<file path="config.mk">
export PLATFORM = asap7
export DESIGN_NAME = serial_frame_decode
export DESIGN_NICKNAME = d
export VERILOG_FILES = /design/src/rtl/serial_frame_decode.sv
export SDC_FILE = /design/constraint.sdc
export NUM_CORES = 1
export LEC_CHECK = 0
export ABC_AREA = 1
export BUFFER_PORTS_ARGS = -buffer_cell BUFx4_ASAP7_75t_R
export CAP_MARGIN = 40
export CORE_UTILIZATION = 30
export CORNER = TC
export DETAILED_ROUTE_END_ITERATION = 16
export GPL_ROUTABILITY_DRIVEN = 0
export PLACE_DENSITY = 0.51
export SYNTH_ARGS = -nofsm -noshare
export SYNTH_HDL_FRONTEND = slang
export SYNTH_SLANG_ARGS = --single-unit
export TNS_END_PERCENT = 50
</file>
<file path="constraint.sdc">
# times in ps, capacitances in fF
create_clock -name clock -period 1290 [get_ports clock]
set_input_delay 258 -clock clock [delete_from_list [all_inputs] [get_ports clock]]
set_output_delay 258 -clock clock [all_outputs]
set_load 5 [all_outputs]
</file>
<file path="src/rtl/serial_frame_decode.sv">
// Serial frame decoder: hunts for a sync word within a Hamming tolerance, then captures a fixed-length payload.
// The payload is presented in a held output register under a valid/ack handshake; stalled captures time out.
module serial_frame_decode #(
    parameter int                   SYNC_BITS      = 96,
    parameter logic [SYNC_BITS-1:0] SYNC_PATTERN   = '0,
    parameter int                   MAX_MISMATCH   = 0,
    parameter int                   PAYLOAD_BITS   = 96,
    parameter int                   EDGE_MODE      = 0,
    parameter int                   TIMEOUT_CYCLES = 4096
) (
    input  logic                    clock,
    input  logic                    reset_n,
    input  logic                    serial_data,
    input  logic                    serial_clock,
    output logic [PAYLOAD_BITS-1:0] frame_data,
    output logic                    frame_valid,
    input  logic                    frame_ack,
    output logic                    sync_lock,
    output logic [2:0]              sync_errors,
    output logic                    overrun,
    output logic                    abort
);
    localparam int FILL_W = $clog2(SYNC_BITS + 1);
    localparam int CNT_W  = $clog2(PAYLOAD_BITS + 1);
    localparam int TMR_W  = $clog2(TIMEOUT_CYCLES);
    localparam logic [FILL_W-1:0] FILL_FULL = FILL_W'(SYNC_BITS);
    localparam logic [CNT_W-1:0]  CNT_LAST  = CNT_W'(PAYLOAD_BITS - 1);
    localparam logic [TMR_W-1:0]  TMR_LAST  = TMR_W'(TIMEOUT_CYCLES - 1);
    localparam logic [7:0]        MM_LIMIT  = 8'(MAX_MISMATCH);

    typedef enum logic {HUNT, CAPTURE} state_t;

    state_t                  state_q, state_d;
    logic                    prev_q, prev_d;
    logic [SYNC_BITS-1:0]    window_q, window_d;
    logic [FILL_W-1:0]       fill_q, fill_d;
    logic [CNT_W-1:0]        bitcnt_q, bitcnt_d;
    logic [TMR_W-1:0]        timer_q, timer_d;
    logic [PAYLOAD_BITS-1:0] shreg_q, shreg_d;
    logic [PAYLOAD_BITS-1:0] frame_data_q, frame_data_d;
    logic                    frame_valid_q, frame_valid_d;
    logic [2:0]              sync_errors_q, sync_errors_d;
    logic                    overrun_q, overrun_d;
    logic                    abort_q, abort_d;

    logic                    strobe;
    logic [SYNC_BITS-1:0]    diff;
    logic [7:0]              pop;
    logic                    match;
    logic                    complete;
    logic                    ack_eff;
    logic [PAYLOAD_BITS-1:0] shifted;

    assign strobe  = (EDGE_MODE != 0) ? (serial_clock & ~prev_q) : serial_clock;
    assign diff    = window_q ^ SYNC_PATTERN;
    assign shifted = {shreg_q[PAYLOAD_BITS-2:0], serial_data};
    assign ack_eff = frame_ack & frame_valid_q;

    always_comb begin
        pop = '0;
        for (int i = 0; i < SYNC_BITS; i++) begin
            pop = pop + {7'd0, diff[i]};
        end
    end

    // Match looks at the window as it stood before this strobe, so the bit arriving now is payload bit 0.
    assign match = (fill_q == FILL_FULL) && (pop <= MM_LIMIT);

    always_comb begin
        state_d       = state_q;
        prev_d        = serial_clock;
        window_d      = window_q;
        fill_d        = fill_q;
        bitcnt_d      = bitcnt_q;
        timer_d       = timer_q;
        shreg_d       = shreg_q;
        sync_errors_d = sync_errors_q;
        abort_d       = 1'b0;
        complete      = 1'b0;

        case (state_q)
            HUNT: begin
                timer_d = '0;
                if (strobe) begin
                    if (match) begin
                        state_d       = CAPTURE;
                        bitcnt_d      = CNT_W'(1);
                        sync_errors_d = pop[2:0];
                        shreg_d       = shifted;
                        window_d      = '0;
                        fill_d        = '0;
                    end else begin
                        window_d = {window_q[SYNC_BITS-2:0], serial_data};
                        if (fill_q != FILL_FULL) begin
                            fill_d = fill_q + FILL_W'(1);
                        end
                    end
                end
            end
            CAPTURE: begin
                if (strobe) begin
                    shreg_d  = shifted;
                    bitcnt_d = bitcnt_q + CNT_W'(1);
                    timer_d  = '0;
                    if (bitcnt_q == CNT_LAST) begin
                        complete = 1'b1;
                        state_d  = HUNT;
                        bitcnt_d = '0;
                    end
                end else if (timer_q == TMR_LAST) begin
                    abort_d  = 1'b1;
                    state_d  = HUNT;
                    bitcnt_d = '0;
                    timer_d  = '0;
                end else begin
                    timer_d = timer_q + TMR_W'(1);
                end
            end
            default: state_d = HUNT;
        endcase
    end

    // A completing frame may replace the held one only if the slot is empty or being acked this cycle.
    always_comb begin
        frame_data_d  = frame_data_q;
        frame_valid_d = frame_valid_q;
        overrun_d     = overrun_q;
        if (complete) begin
            if (!frame_valid_q || ack_eff) begin
                frame_data_d  = shifted;
                frame_valid_d = 1'b1;
            end else begin
                overrun_d = 1'b1;
            end
        end else if (ack_eff) begin
            frame_valid_d = 1'b0;
        end
    end

    always_ff @(posedge clock or negedge reset_n) begin
        if (!reset_n) begin
            state_q       <= HUNT;
            prev_q        <= 1'b0;
            window_q      <= '0;
            fill_q        <= '0;
            bitcnt_q      <= '0;
            timer_q       <= '0;
            shreg_q       <= '0;
            frame_data_q  <= '0;
            frame_valid_q <= 1'b0;
            sync_errors_q <= '0;
            overrun_q     <= 1'b0;
            abort_q       <= 1'b0;
        end else begin
            state_q       <= state_d;
            prev_q        <= prev_d;
            window_q      <= window_d;
            fill_q        <= fill_d;
            bitcnt_q      <= bitcnt_d;
            timer_q       <= timer_d;
            shreg_q       <= shreg_d;
            frame_data_q  <= frame_data_d;
            frame_valid_q <= frame_valid_d;
            sync_errors_q <= sync_errors_d;
            overrun_q     <= overrun_d;
            abort_q       <= abort_d;
        end
    end

    assign frame_data  = frame_data_q;
    assign frame_valid = frame_valid_q;
    assign sync_lock   = (state_q == CAPTURE);
    assign sync_errors = sync_errors_q;
    assign overrun     = overrun_q;
    assign abort       = abort_q;
endmodule
</file>
Word level (Yosys, flattened, before mapping)
Cells that the tools add are included.
Word-level totals
  flip-flop bits (word level): 320
  bits in latches: 0
  bits in writable memories: 0
  ROM bits: 0
  output and inout bits: 103
  memories kept: 0
Operators by class
  add/subtract/negate cells: 98
  multipliers: 0
  div/mod/pow operators: 0
  order comparisons: 1
  equality and inequality tests: 9
  shift-type cells: 0
  mux-type cells: 31
  bitwise operators: 3
  reduce and logical (&&, ||, !) cells: 13
Operator list (count)
  8-bit by 1-bit adder with 8-bit output: 88
  95-bit 2-to-1 mux: 3
  95-bit case mux with 2 select lines: 1
  96-bit 2-to-1 mux: 1
  7-bit 2-to-1 mux: 7
  12-bit 2-to-1 mux: 2
  12-bit case mux with 2 select lines: 1
  7-bit by 1-bit adder with 7-bit output (second input constant): 2
  7-bit == test (second input constant): 2
  1-bit 2-to-1 mux: 14
  7-bit case mux with 2 select lines: 1
  12-bit by 1-bit adder with 12-bit output (second input constant): 1
  12-bit == test (second input constant): 1
  3-bit AND reduction: 4
  7-bit by 1-bit adder with 8-bit output: 1
  8-bit by 1-bit <= comparator with 1-bit output (second input constant): 1
  2-bit AND reduction: 4
  6-bit by 1-bit adder with 7-bit output: 1
  7-bit != test (second input constant): 1
  5-bit by 1-bit adder with 6-bit output: 1
  2-bit != test (second input constant): 3
  4-bit by 1-bit adder with 5-bit output: 1
  3-bit by 1-bit adder with 4-bit output: 1
  2-bit nonzero test: 2
  10 further kinds: 11

Depth between registers and ports, before layout
Gate-level depths: netlist of the first run.
  word-level depth: 100
  mapped depth: 31
  mapped depth without buffers: 29

Worst setup path before layout of the first run
No wires, ideal clock.
  path kind: register to register
  from: register window_q[1] (netlist: diff[1])
  to: register shreg_q[55]
  library setup time: 18.7 ps
  data arrival time: 1062.8 ps
  required time: 1271.3 ps
  slack: 208.5 ps
  cell stages (with the launch flop): 32
  buffers on the path: 3
  clock period less this slack: 1081.5 ps
  path through: DFFASRHQNx1 -> INVx1 -> FAx1 -> FAx1 -> INVx1 -> FAx1 -> INVx1 -> FAx1 -> INVx1 -> FAx1 -> INVx1 -> FAx1 -> INVx1 -> FAx1 -> INVx1 -> FAx1 -> FAx1 -> NOR2x1 -> FAx1 -> INVx1 -> NOR2x1 -> NAND2x1 -> NOR3x1 -> NAND3x1 -> NOR2x1 -> NAND3x1 -> AOI21x1 -> BUFx6f -> BUFx12f -> BUFx12f -> NOR2x1 -> AO21x2
On the way
  cells in the longest elaborated chain, start to end: 99
RTL lines
  from (decl): RTL line 35  | logic [SYNC_BITS-1:0] window_q, window_d;
  from (signal assigned): RTL line 157  | window_q <= window_d;
  1-bit by 1-bit adder with 2-bit output: RTL line 62  | pop = pop + {7'd0, diff[i]};
  2-bit by 1-bit adder with 3-bit output: RTL line 62
  3-bit by 1-bit adder with 4-bit output: RTL line 62
  4-bit by 1-bit adder with 5-bit output: RTL line 62
  5-bit by 1-bit adder with 6-bit output: RTL line 62
  6-bit by 1-bit adder with 7-bit output: RTL line 62
  7-bit by 1-bit adder with 8-bit output: RTL line 62
  8-bit by 1-bit adder with 8-bit output (88 in a row): RTL line 62
  8-bit by 1-bit <= comparator with 1-bit output: RTL line 67  | assign match = (fill_q == FILL_FULL) && (pop <= MM_LIMIT);
  1-bit logical AND: RTL line 67
  2-bit != test (no line)
  3-bit AND reduction (no line)
  to (signal assigned): RTL line 161  | shreg_q <= shreg_d;
  to (decl): RTL line 39  | logic [PAYLOAD_BITS-1:0] shreg_q, shreg_d;
Every way passes these cells.
A chain may end at the register's enable or synchronous reset.

Worst setup path in the final report of the first run
  from: register window_q[1] (netlist: diff[1])
  to: register shreg_q[57]
Same word-level chain as after synthesis.

==> metrics.yaml, run 1 <==
status: "finished with violations"
violations: "slew limit"
cp_max_fo: 117
reg2reg_from: "diff[1]"
hold_class: "reg -> reg"
start_kind: "flop"
die_w_um: 29.9
layout_worst_path_cycle_share_pct: 95.5
hp-start: "bitcnt_q[3]"
synth_warnings: 1
critPathCaptureType: "flop"
clock_latency_ps: 92
cts-htree-levels: 1
synth_area_leaders: "DFFASRHQNx1, NOR2x1, AO21x1"
critPathMaxStageDelay_ps: 99
row_count: 102
remaining_drc_errors: 0
grt_usage_pct: 5.55
rrSetupSlack_ps: 57
dr.pass1.iters: 4
nets: 2042
slew_headroom_pct: -4.70
period_needed_ps: 1233
grt_pass1_wl_um: 6680
finalHoldViolCount: 0
clockBufferDepth: 3
drt-initial-drc-count: 406
antenna_cells: 0
slew_viol_final: 20
reg2reg_depth: 29
vias: 13600
ant_nets: 0
holdPathEnd: "bitcnt_q[3]"
fmax_mhz: 811
cpMostUsedCell: "FAx1"
layout_common_cells: "INVx1, DFFASRHQNx1, TIEHIx1, NOR2x1, AO21x1"
rsz0062_at_grt: "no"
io_pins: 108
arrival_ps: 1300
yosysSeqAreaShare_pct: 52.1
synthArstFlopShare_pct: 100
via_per_inst: 6.13
clkTransAtPathRegs_ps: 18
synth_cell_types: 34
cts_setup_buffers: 0
worst_pin_slew_ps: 335
synth_flop_cell: "DFFASRHQNx1"
grt_overflow_total: 0
dieArea_sq_um: 892
syn2layout_area_growth_pct: 15.1
layout-drive-gt1-share_pct: 11.7
setup-tns-final_ps: 0
die_y_um: 29.9
cts-root-buf: "BUFx8"
synth_seq_cells: 320
synth_top_area_cell: "DFFASRHQNx1"
numPortBuffers: 107
syn_area_per_cell_sq_um: 0.149
cts_resized: 0
cts_tree: "built"
fillCellCount: 3669
crit_slowest_cell: "FAx1"
netlist_area_sq_um: 233
start_util_pct: 30.4
synth_cells: 1567
regToRegEndpoint: "shreg_q[57]"
grt_max_degree: 133
coreArea_sq_um: 766
critPathKind: "reg -> reg"
cts_buffers: 20
worstPathRequired_ps: 1357
wl_per_cell_um: 1.82
worstHoldPathCells: 1
drv_cap: 0
ctsHoldBuffers: 0
final_common_cell: "INVx1"
dp_hpwl_um: 2780
cts_sinks: 320
grt_pass1_vias: 12800
fin_skew_ps: 11.6
yosysTopAreaCellShare_pct: 52.1
routed_wl_um: 4050
setup_viol: 0
## synth_stat cells, types with 2 or more instances
cell type,instances
INVx1,347
DFFASRHQNx1,320
NOR2x1,246
AO21x1,204
FAx1,83
AND3x1,62
AOI21x1,62
NAND2x1,42
BUFx2,29
AO21x2,20
BUFx3,19
BUFx6f,19
NAND3x1,17
OA21x2,17
XOR2x2,17
AND2x2,14
NOR3x1,9
OAI21x1,8
OR3x1,6
AND4x1,4
BUFx12f,4
XNOR2x2,3
XOR2x1,3
OR2x2,2
## worst max-delay path: cells and delay by family (launching register included)
family	cells	cell delay, ps
buffers and inverters	9	218
AOI/OAI and AO/OA	2	48
and+or+nand+nor	8	167
DFF	1	63
adders and majority gates	10	647
## registers in the layout, summed over array words and instances (netlist names)
signal / cells
shreg_q: 95
fill_q: 7
sync_errors: 3
bitcnt_q: 7
timer_q: 12
diff: 96
sync_lock: 1
abort: 1
frame_data: 96
frame_valid: 1
overrun: 1
## area by class of cell
class	instances	area (sq um)	share of cell area (%)
Multi-Input combinational cell	826	88.6	33.1
Tap cell	256	7.46	2.79
Tie cell	320	14.0	5.22
Timing Repair Buffer	118	13.0	4.85
Sequential cell	320	121	45.3
Clock inverter	5	0.685	0.256
Inverter	348	15.3	5.69
Clock buffer	31	7.67	2.86
## metal layers
layer / vias up / track usage, % / wire length [um]
M2: 8034 / 14.6 / 1810
M7: - / 0 / 0
M5: 0 / 0.915 / 78
M3: 514 / 10.6 / 1890
M6: 0 / 0 / 0
M1: 5004 / - / -
M4: 74 / 1.10 / 263
## worst max-delay path by stage
stage	start	end	slack [ps]	depth (start not counted)
floorplan	diff[1]	shreg_q[55]	208	31
global placement	diff[19]	shreg_q[56]	106	29
detailed placement	diff[1]	shreg_q[68]	91	29
CTS	diff[1]	shreg_q[57]	85	29
global route	diff[1]	shreg_q[68]	9	29
finish	diff[1]	shreg_q[57]	57	29
## stage by stage
| stage | util [%] | std cells | setup WS (ps) | hold WS, ps | area [sq um] |
|---|---|---|---|---|---|
| floorplan | - | 1886 | 208 | 54.8 | 247 |
| detailed placement | 33.9 | 2188 | 91.2 | 56.5 | 260 |
| global placement | 33.8 | 2187 | 106 | 56.7 | 259 |
| finish | 35.0 | 2224 | 57.5 | 56.2 | 268 |
| CTS | 35.0 | 2224 | 85.4 | 56.8 | 268 |
| global route | 35.0 | 2224 | 8.84 | 58.9 | 268 |
## kinds of logic after synthesis
group / synth area share (%)
simple gates: 16.1
flops: 52.1
buf+inv: 9.86
compound gates: 13.0
fa+ha+maj: 7.28
other cells: 0.0188
xor+xnor: 1.68
Power of run 1 is not shown: default switching activity piles up to over one toggle a cycle in this logic, so the estimate is an artifact.
==> inputs of run 2 (changes only) <==
Settings changed: ABC_AREA 1 to default, CELL_PAD_IN_SITES_DETAIL_PLACEMENT from default to 0, CELL_PAD_IN_SITES_GLOBAL_PLACEMENT from default to 1, PLACE_DENSITY 0.51 to 0.58.
==> metrics.yaml, run 2 <==
synth_area_leaders: "DFFASRHQNx1, AOI21x1, FAx1"
period_needed_ps: 1154  # -78.5 ps
critPathCaptureType: "flop"
synth_cell_types: 34  # unchanged
drt-m2-wl_um: 1840  # +1.7%
routed_wl_um: 4140  # +2.3%
grt_usage_pct: 5.85  # +0.30 points
syn2layout_area_growth_pct: 16.4
cts-htree-levels: 1  # unchanged
multi_input_area_sq_um: 89.2  # +0.72%
ant_nets: 0  # unchanged
netlist_area_sq_um: 227  # -2.7%
yosysSeqAreaShare_pct: 53.5  # +1.4 points
wl_per_cell_um: 1.98  # +8.9%
rsz0062_at_grt: "no"
start_kind: "flop"
cts_sinks: 320  # unchanged
fmax_mhz: 866  # +6.8%
coreArea_sq_um: 748  # -2.3%
setup-tns-final_ps: 0  # unchanged
grt_overflow_total: 0  # unchanged
wl_m4_um: 221  # -16%
critPathKind: "reg -> reg"
slew_headroom_pct: 22.5  # +27 points
ctsHoldBuffers: 0  # unchanged
start_util_pct: 30.3  # -0.11 points
cts_buffers: 20  # unchanged
synth_flop_cell: "DFFASRHQNx1"
antenna_cells: 0  # unchanged
nets: 1912  # -6.4%
wl_m3_um: 1990  # +5.4%
synth_warnings: 1  # unchanged
numPortBuffers: 107  # unchanged
vias: 13200  # -3.2%
cts-root-buf: "BUFx8"
cts_resized: 0  # unchanged
dp_hpwl_um: 2880  # +3.9%
regArea_sq_um: 121  # unchanged
worst_pin_slew_ps: 248  # -87.1 ps
syn_area_per_cell_sq_um: 0.158  # +6.4%
drv_cap: 0  # unchanged
slew_viol_final: 0  # -100%
synth_top_area_cell: "DFFASRHQNx1"
via_per_inst: 6.31  # +3.1%
clkTransAtPathRegs_ps: 16  # -2 ps
grt_max_degree: 96  # -28%
grt_pass1_wl_um: 6710  # +0.37%
synth_common_cells: "DFFASRHQNx1, INVx1, AOI21x1, NAND2x1, OA21x2"
cts_setup_buffers: 0  # unchanged
cpMostUsedCell: "FAx1"
yosysTopAreaCellShare_pct: 53.5  # +1.4 points
dr.pass1.iters: 3  # -1
io_pins: 108  # unchanged
layout-drive-gt1-share_pct: 24.2  # +13 points
grt_pass1_vias: 12400  # -3.2%
hold_class: "reg -> reg"
cts_tree: "built"
arrival_ps: 1232  # -68 ps
worstPathRequired_ps: 1368  # +11 ps
synth_cells: 1433  # -8.6%
clockBufferDepth: 3  # unchanged
status: "complete, no violations"
remaining_drc_errors: 0  # unchanged
critPathMaxStageDelay_ps: 90  # -9 ps
synth_seq_cells: 320  # unchanged
fin_skew_ps: 9.63  # -1.93 ps
synthArstFlopShare_pct: 100  # unchanged
layout_common_cells: "DFFASRHQNx1, TIEHIx1, INVx1, AOI21x1, NAND2x1"
fillCellCount: 3610  # -1.6%
dieArea_sq_um: 869  # -2.5%
yosysMostFrequentCell: "DFFASRHQNx1"
top_layer: "M5"
crit_slowest_cell: "FAx1"
finalHoldViolCount: 0  # unchanged
die_w_um: 29.5  # -1.3%
cp_max_fo: 49  # -58%
clock_latency_ps: 91  # about the same
die_y_um: 29.5  # -1.3%
drt-initial-drc-count: 303  # -25%
row_count: 101  # -0.98%
setup_viol: 0  # unchanged
layout_worst_path_cycle_share_pct: 89.5  # -6.1 points
[run 2: area by class of cell]
type	instances	area share [%]
clock buffer	29	2.79
clock inverter	6	0.282
inverter	238	3.95
multi-input combinational	801	33.8
sequential	320	46.0
tap	253	2.80
tie	320	5.31
timing repair buffer	123	5.07
[run 2: kinds of logic after synthesis]
| kind of cell | share of synthesized area [%] |
|---|---|
| compound gates | 15.7 |
| xor+xnor | 1.56 |
| fa+ha+maj | 7.59 |
| buf+inv | 7.11 |
| flops | 53.5 |
| other cells | 0.0193 |
| simple gates | 14.5 |
[run 2: worst paths after layout]
check / startpoint / to / slack, ps / cells past startpoint
worst max-delay path: diff[0] / shreg_q[19] / 136 / 25
worst min-delay path: sync_errors[1] / sync_errors[1] / 59 / 1
worst max register to register: diff[0] / shreg_q[19] / 136 / 25
worst min register to register: sync_errors[1] / sync_errors[1] / 59 / 1
max in group asynchronous: reset_n / shreg_q[2] / 918 / 2
min in group asynchronous: reset_n / frame_data[20] / 170 / 1
[run 2: critical path, delay by kind of cell (launching register included)]
kind	cells	cell delay, ps
flops	1	71
compound gates	3	92
fa+ha+maj	10	612
buf+inv	8	199
simple gates	4	143
[run 2: stage by stage]
step / hold slack, ps / util (%) / instances / instance area, sq um / setup WS (ps)
after floorplan: 57.2 / - / 1752 / 241 / 240
after global placement: 59.9 / 34.1 / 2053 / 255 / 144
after detailed placement: 59.9 / 34.2 / 2055 / 256 / 137
after CTS: 60.1 / 35.3 / 2090 / 264 / 130
after global routing: 62.2 / 35.3 / 2090 / 264 / 75.1
final: 59.0 / 35.3 / 2090 / 264 / 136
[run 2: metal layers]
layer  track usage (%)  up-vias
M1                   -     4744
M2                15.2     7967
M3                11.6      411
M4                1.05       74
M5               0.850        0
M6                   0        0
M7                   0        -
Power of run 2 is left out for the same reason.
==> inputs of run 3 (changes only) <==
--- a/config.mk
+++ b/config.mk
@@ -11,3 +11,3 @@
 export CELL_PAD_IN_SITES_GLOBAL_PLACEMENT = 1
-export CORE_UTILIZATION = 30
+export CORE_UTILIZATION = 51
 export CORNER = TC
@@ -15,3 +15,3 @@
 export GPL_ROUTABILITY_DRIVEN = 0
-export PLACE_DENSITY = 0.58
+export PLACE_DENSITY = 0.86
 export SYNTH_ARGS = -nofsm -noshare
--- a/constraint.sdc
+++ b/constraint.sdc
@@ -4,2 +4,2 @@
 set_output_delay 258 -clock clock [all_outputs]
-set_load 5 [all_outputs]
+set_load 0.5 [all_outputs]
==> metrics.yaml, run 3 (synthesized netlist as in run 2, its figures left out) <==
layout_common_cells: "DFFASRHQNx1, TIEHIx1, INVx1, AOI21x1, NAND2x1"
start_kind: "flop"
wl_m3_um: 1910  # -4.3%
nets: 1933  # +1.1%
critPathKind: "reg -> reg"
fin_skew_ps: 8.92  # -0.713 ps
antenna_cells: 0  # unchanged
wl_m4_um: 340  # +54%
pre_cts_ws_ps: 125  # -12.1 ps
clkTransAtPathRegs_ps: 16  # about the same
cts_setup_buffers: 0  # unchanged
ant_nets: 0  # unchanged
remaining_drc_errors: 0  # unchanged
die_w_um: 23.1  # -22%
grt_max_degree: 149  # +55%
grt_overflow_total: 0  # unchanged
clockBufferDepth: 3  # unchanged
ctsHoldBuffers: 0  # unchanged
cts_resized: 0  # unchanged
io_pins: 108  # unchanged
grt_pass1_vias: 12300  # -0.45%
setup_viol: 0  # unchanged
numPortBuffers: 107  # unchanged
hold_class: "reg -> reg"
dieArea_sq_um: 533  # -39%
cts_sinks: 320  # unchanged
rsz0062_at_grt: "no"
die_y_um: 23.1  # -22%
drt-initial-drc-count: 414  # +37%
cts_tree: "built"
drv_cap: 0  # unchanged
worst_slack_ps: 117  # -18.7 ps
design_area_sq_um: 264  # about the same
whs_ps: 59.8  # +0.773 ps
via_per_inst: 6.62  # +4.8%
status: "complete, no violations"
fmax_mhz: 853  # -1.6%
syn2layout_area_growth_pct: 16.4  # about the same
layout_worst_path_cycle_share_pct: 90.9  # +1.4 points
routed_wl_um: 3800  # -8.3%
wl_per_cell_um: 1.88  # -5.3%
cp_max_fo: 30  # -39%
dr.pass1.iters: 3  # unchanged
start_util_pct: 51.9  # +22 points
slew_headroom_pct: 34.5  # +12 points
cts_buffers: 39  # +95%
period_needed_ps: 1173  # +18.7 ps
clock_latency_ps: 101  # +9 ps
cts-root-buf: "BUFx4"
vias: 13400  # +1.5%
critPathCaptureType: "flop"
dp_hpwl_um: 2700  # -6.3%
drt-m2-wl_um: 1450  # -22%
grt_usage_pct: 8.85  # +3.0 points
finalHoldViolCount: 0  # unchanged
arrival_ps: 1263  # +32 ps
cts-htree-levels: 2  # +1
layout-drive-gt1-share_pct: 25.6  # +1.4 points
grt_pass1_wl_um: 6270  # -6.5%
place_area_sq_um: 253  # -1.1%
slew_viol_final: 0  # unchanged
row_count: 77  # -24%
coreArea_sq_um: 437  # -42%
worst_pin_slew_ps: 210  # -38.3 ps
setup-tns-final_ps: 0  # unchanged
worstPathRequired_ps: 1381  # +13 ps
## run 3: cell count changes in the layout (fill, tap and decap cells not counted), moves of 4 or more
cell     change
BUFx16f     -18
BUFx2       +12
BUFx24       +4
BUFx4        +5
BUFx8       +36
## run 3: worst paths after layout
path,start,to,slack (ps),cells past startpoint
max,diff[0],shreg_q[19],117,25
max in group asynchronous,reset_n,timer_q[9],853,4
min,shreg_q[94],shreg_q[94],60,1
max reg2reg,diff[0],shreg_q[19],117,25
min reg2reg,shreg_q[94],shreg_q[94],60,1
min in group asynchronous,reset_n,frame_data[16],158,1
## run 3: metal layers
layer	up-vias	part of all wire [%]	GRT usage (%)
M2	7830	38	22.2
M5	0	2.7	1.76
M4	114	9.0	2.18
M3	656	50	17.6
M7	-	0	0
M6	0	0	0
M1	4800	-	-
## run 3: worst max-delay path: stages (launching register included)
cell	delay, ps
DFFASRHQNx1	71
INVx1	23
FAx1	72
FAx1	71
INVx1	24
FAx1	54
INVx1	21
FAx1	57
INVx1	22
FAx1	51
INVx1	21
FAx1	56
INVx1	23
FAx1	54
INVx1	19
FAx1	62
FAx1	92
NOR2x1	31
FAx1	50
OA211x2	32
AND4x1	32
AND5x1	46
AO21x2	65
BUFx3	58
AND2x2	34
AOI21x1	9
## run 3: area by class of cell
cell class / count / area (sq um)
fill: 2215 / 173
sequential: 320 / 121
multi-input combinational: 801 / 89.2
timing repair buffer: 125 / 14.3
tie: 320 / 14.0
inverter: 238 / 10.4
clock buffer: 66 / 10.1
tap: 154 / 4.49
clock inverter: 1 / 0.0729
## run 3: per-stage QoR
step	std cells	utilization (%)
3_5_place_dp	1956	57.9
2_1_floorplan	1752	-
4_1_cts	2023	60.2
6_report	2025	60.4
3_3_place_gp	1954	57.7
5_1_grt	2025	60.4
Power of run 3 is left out for the same reason.
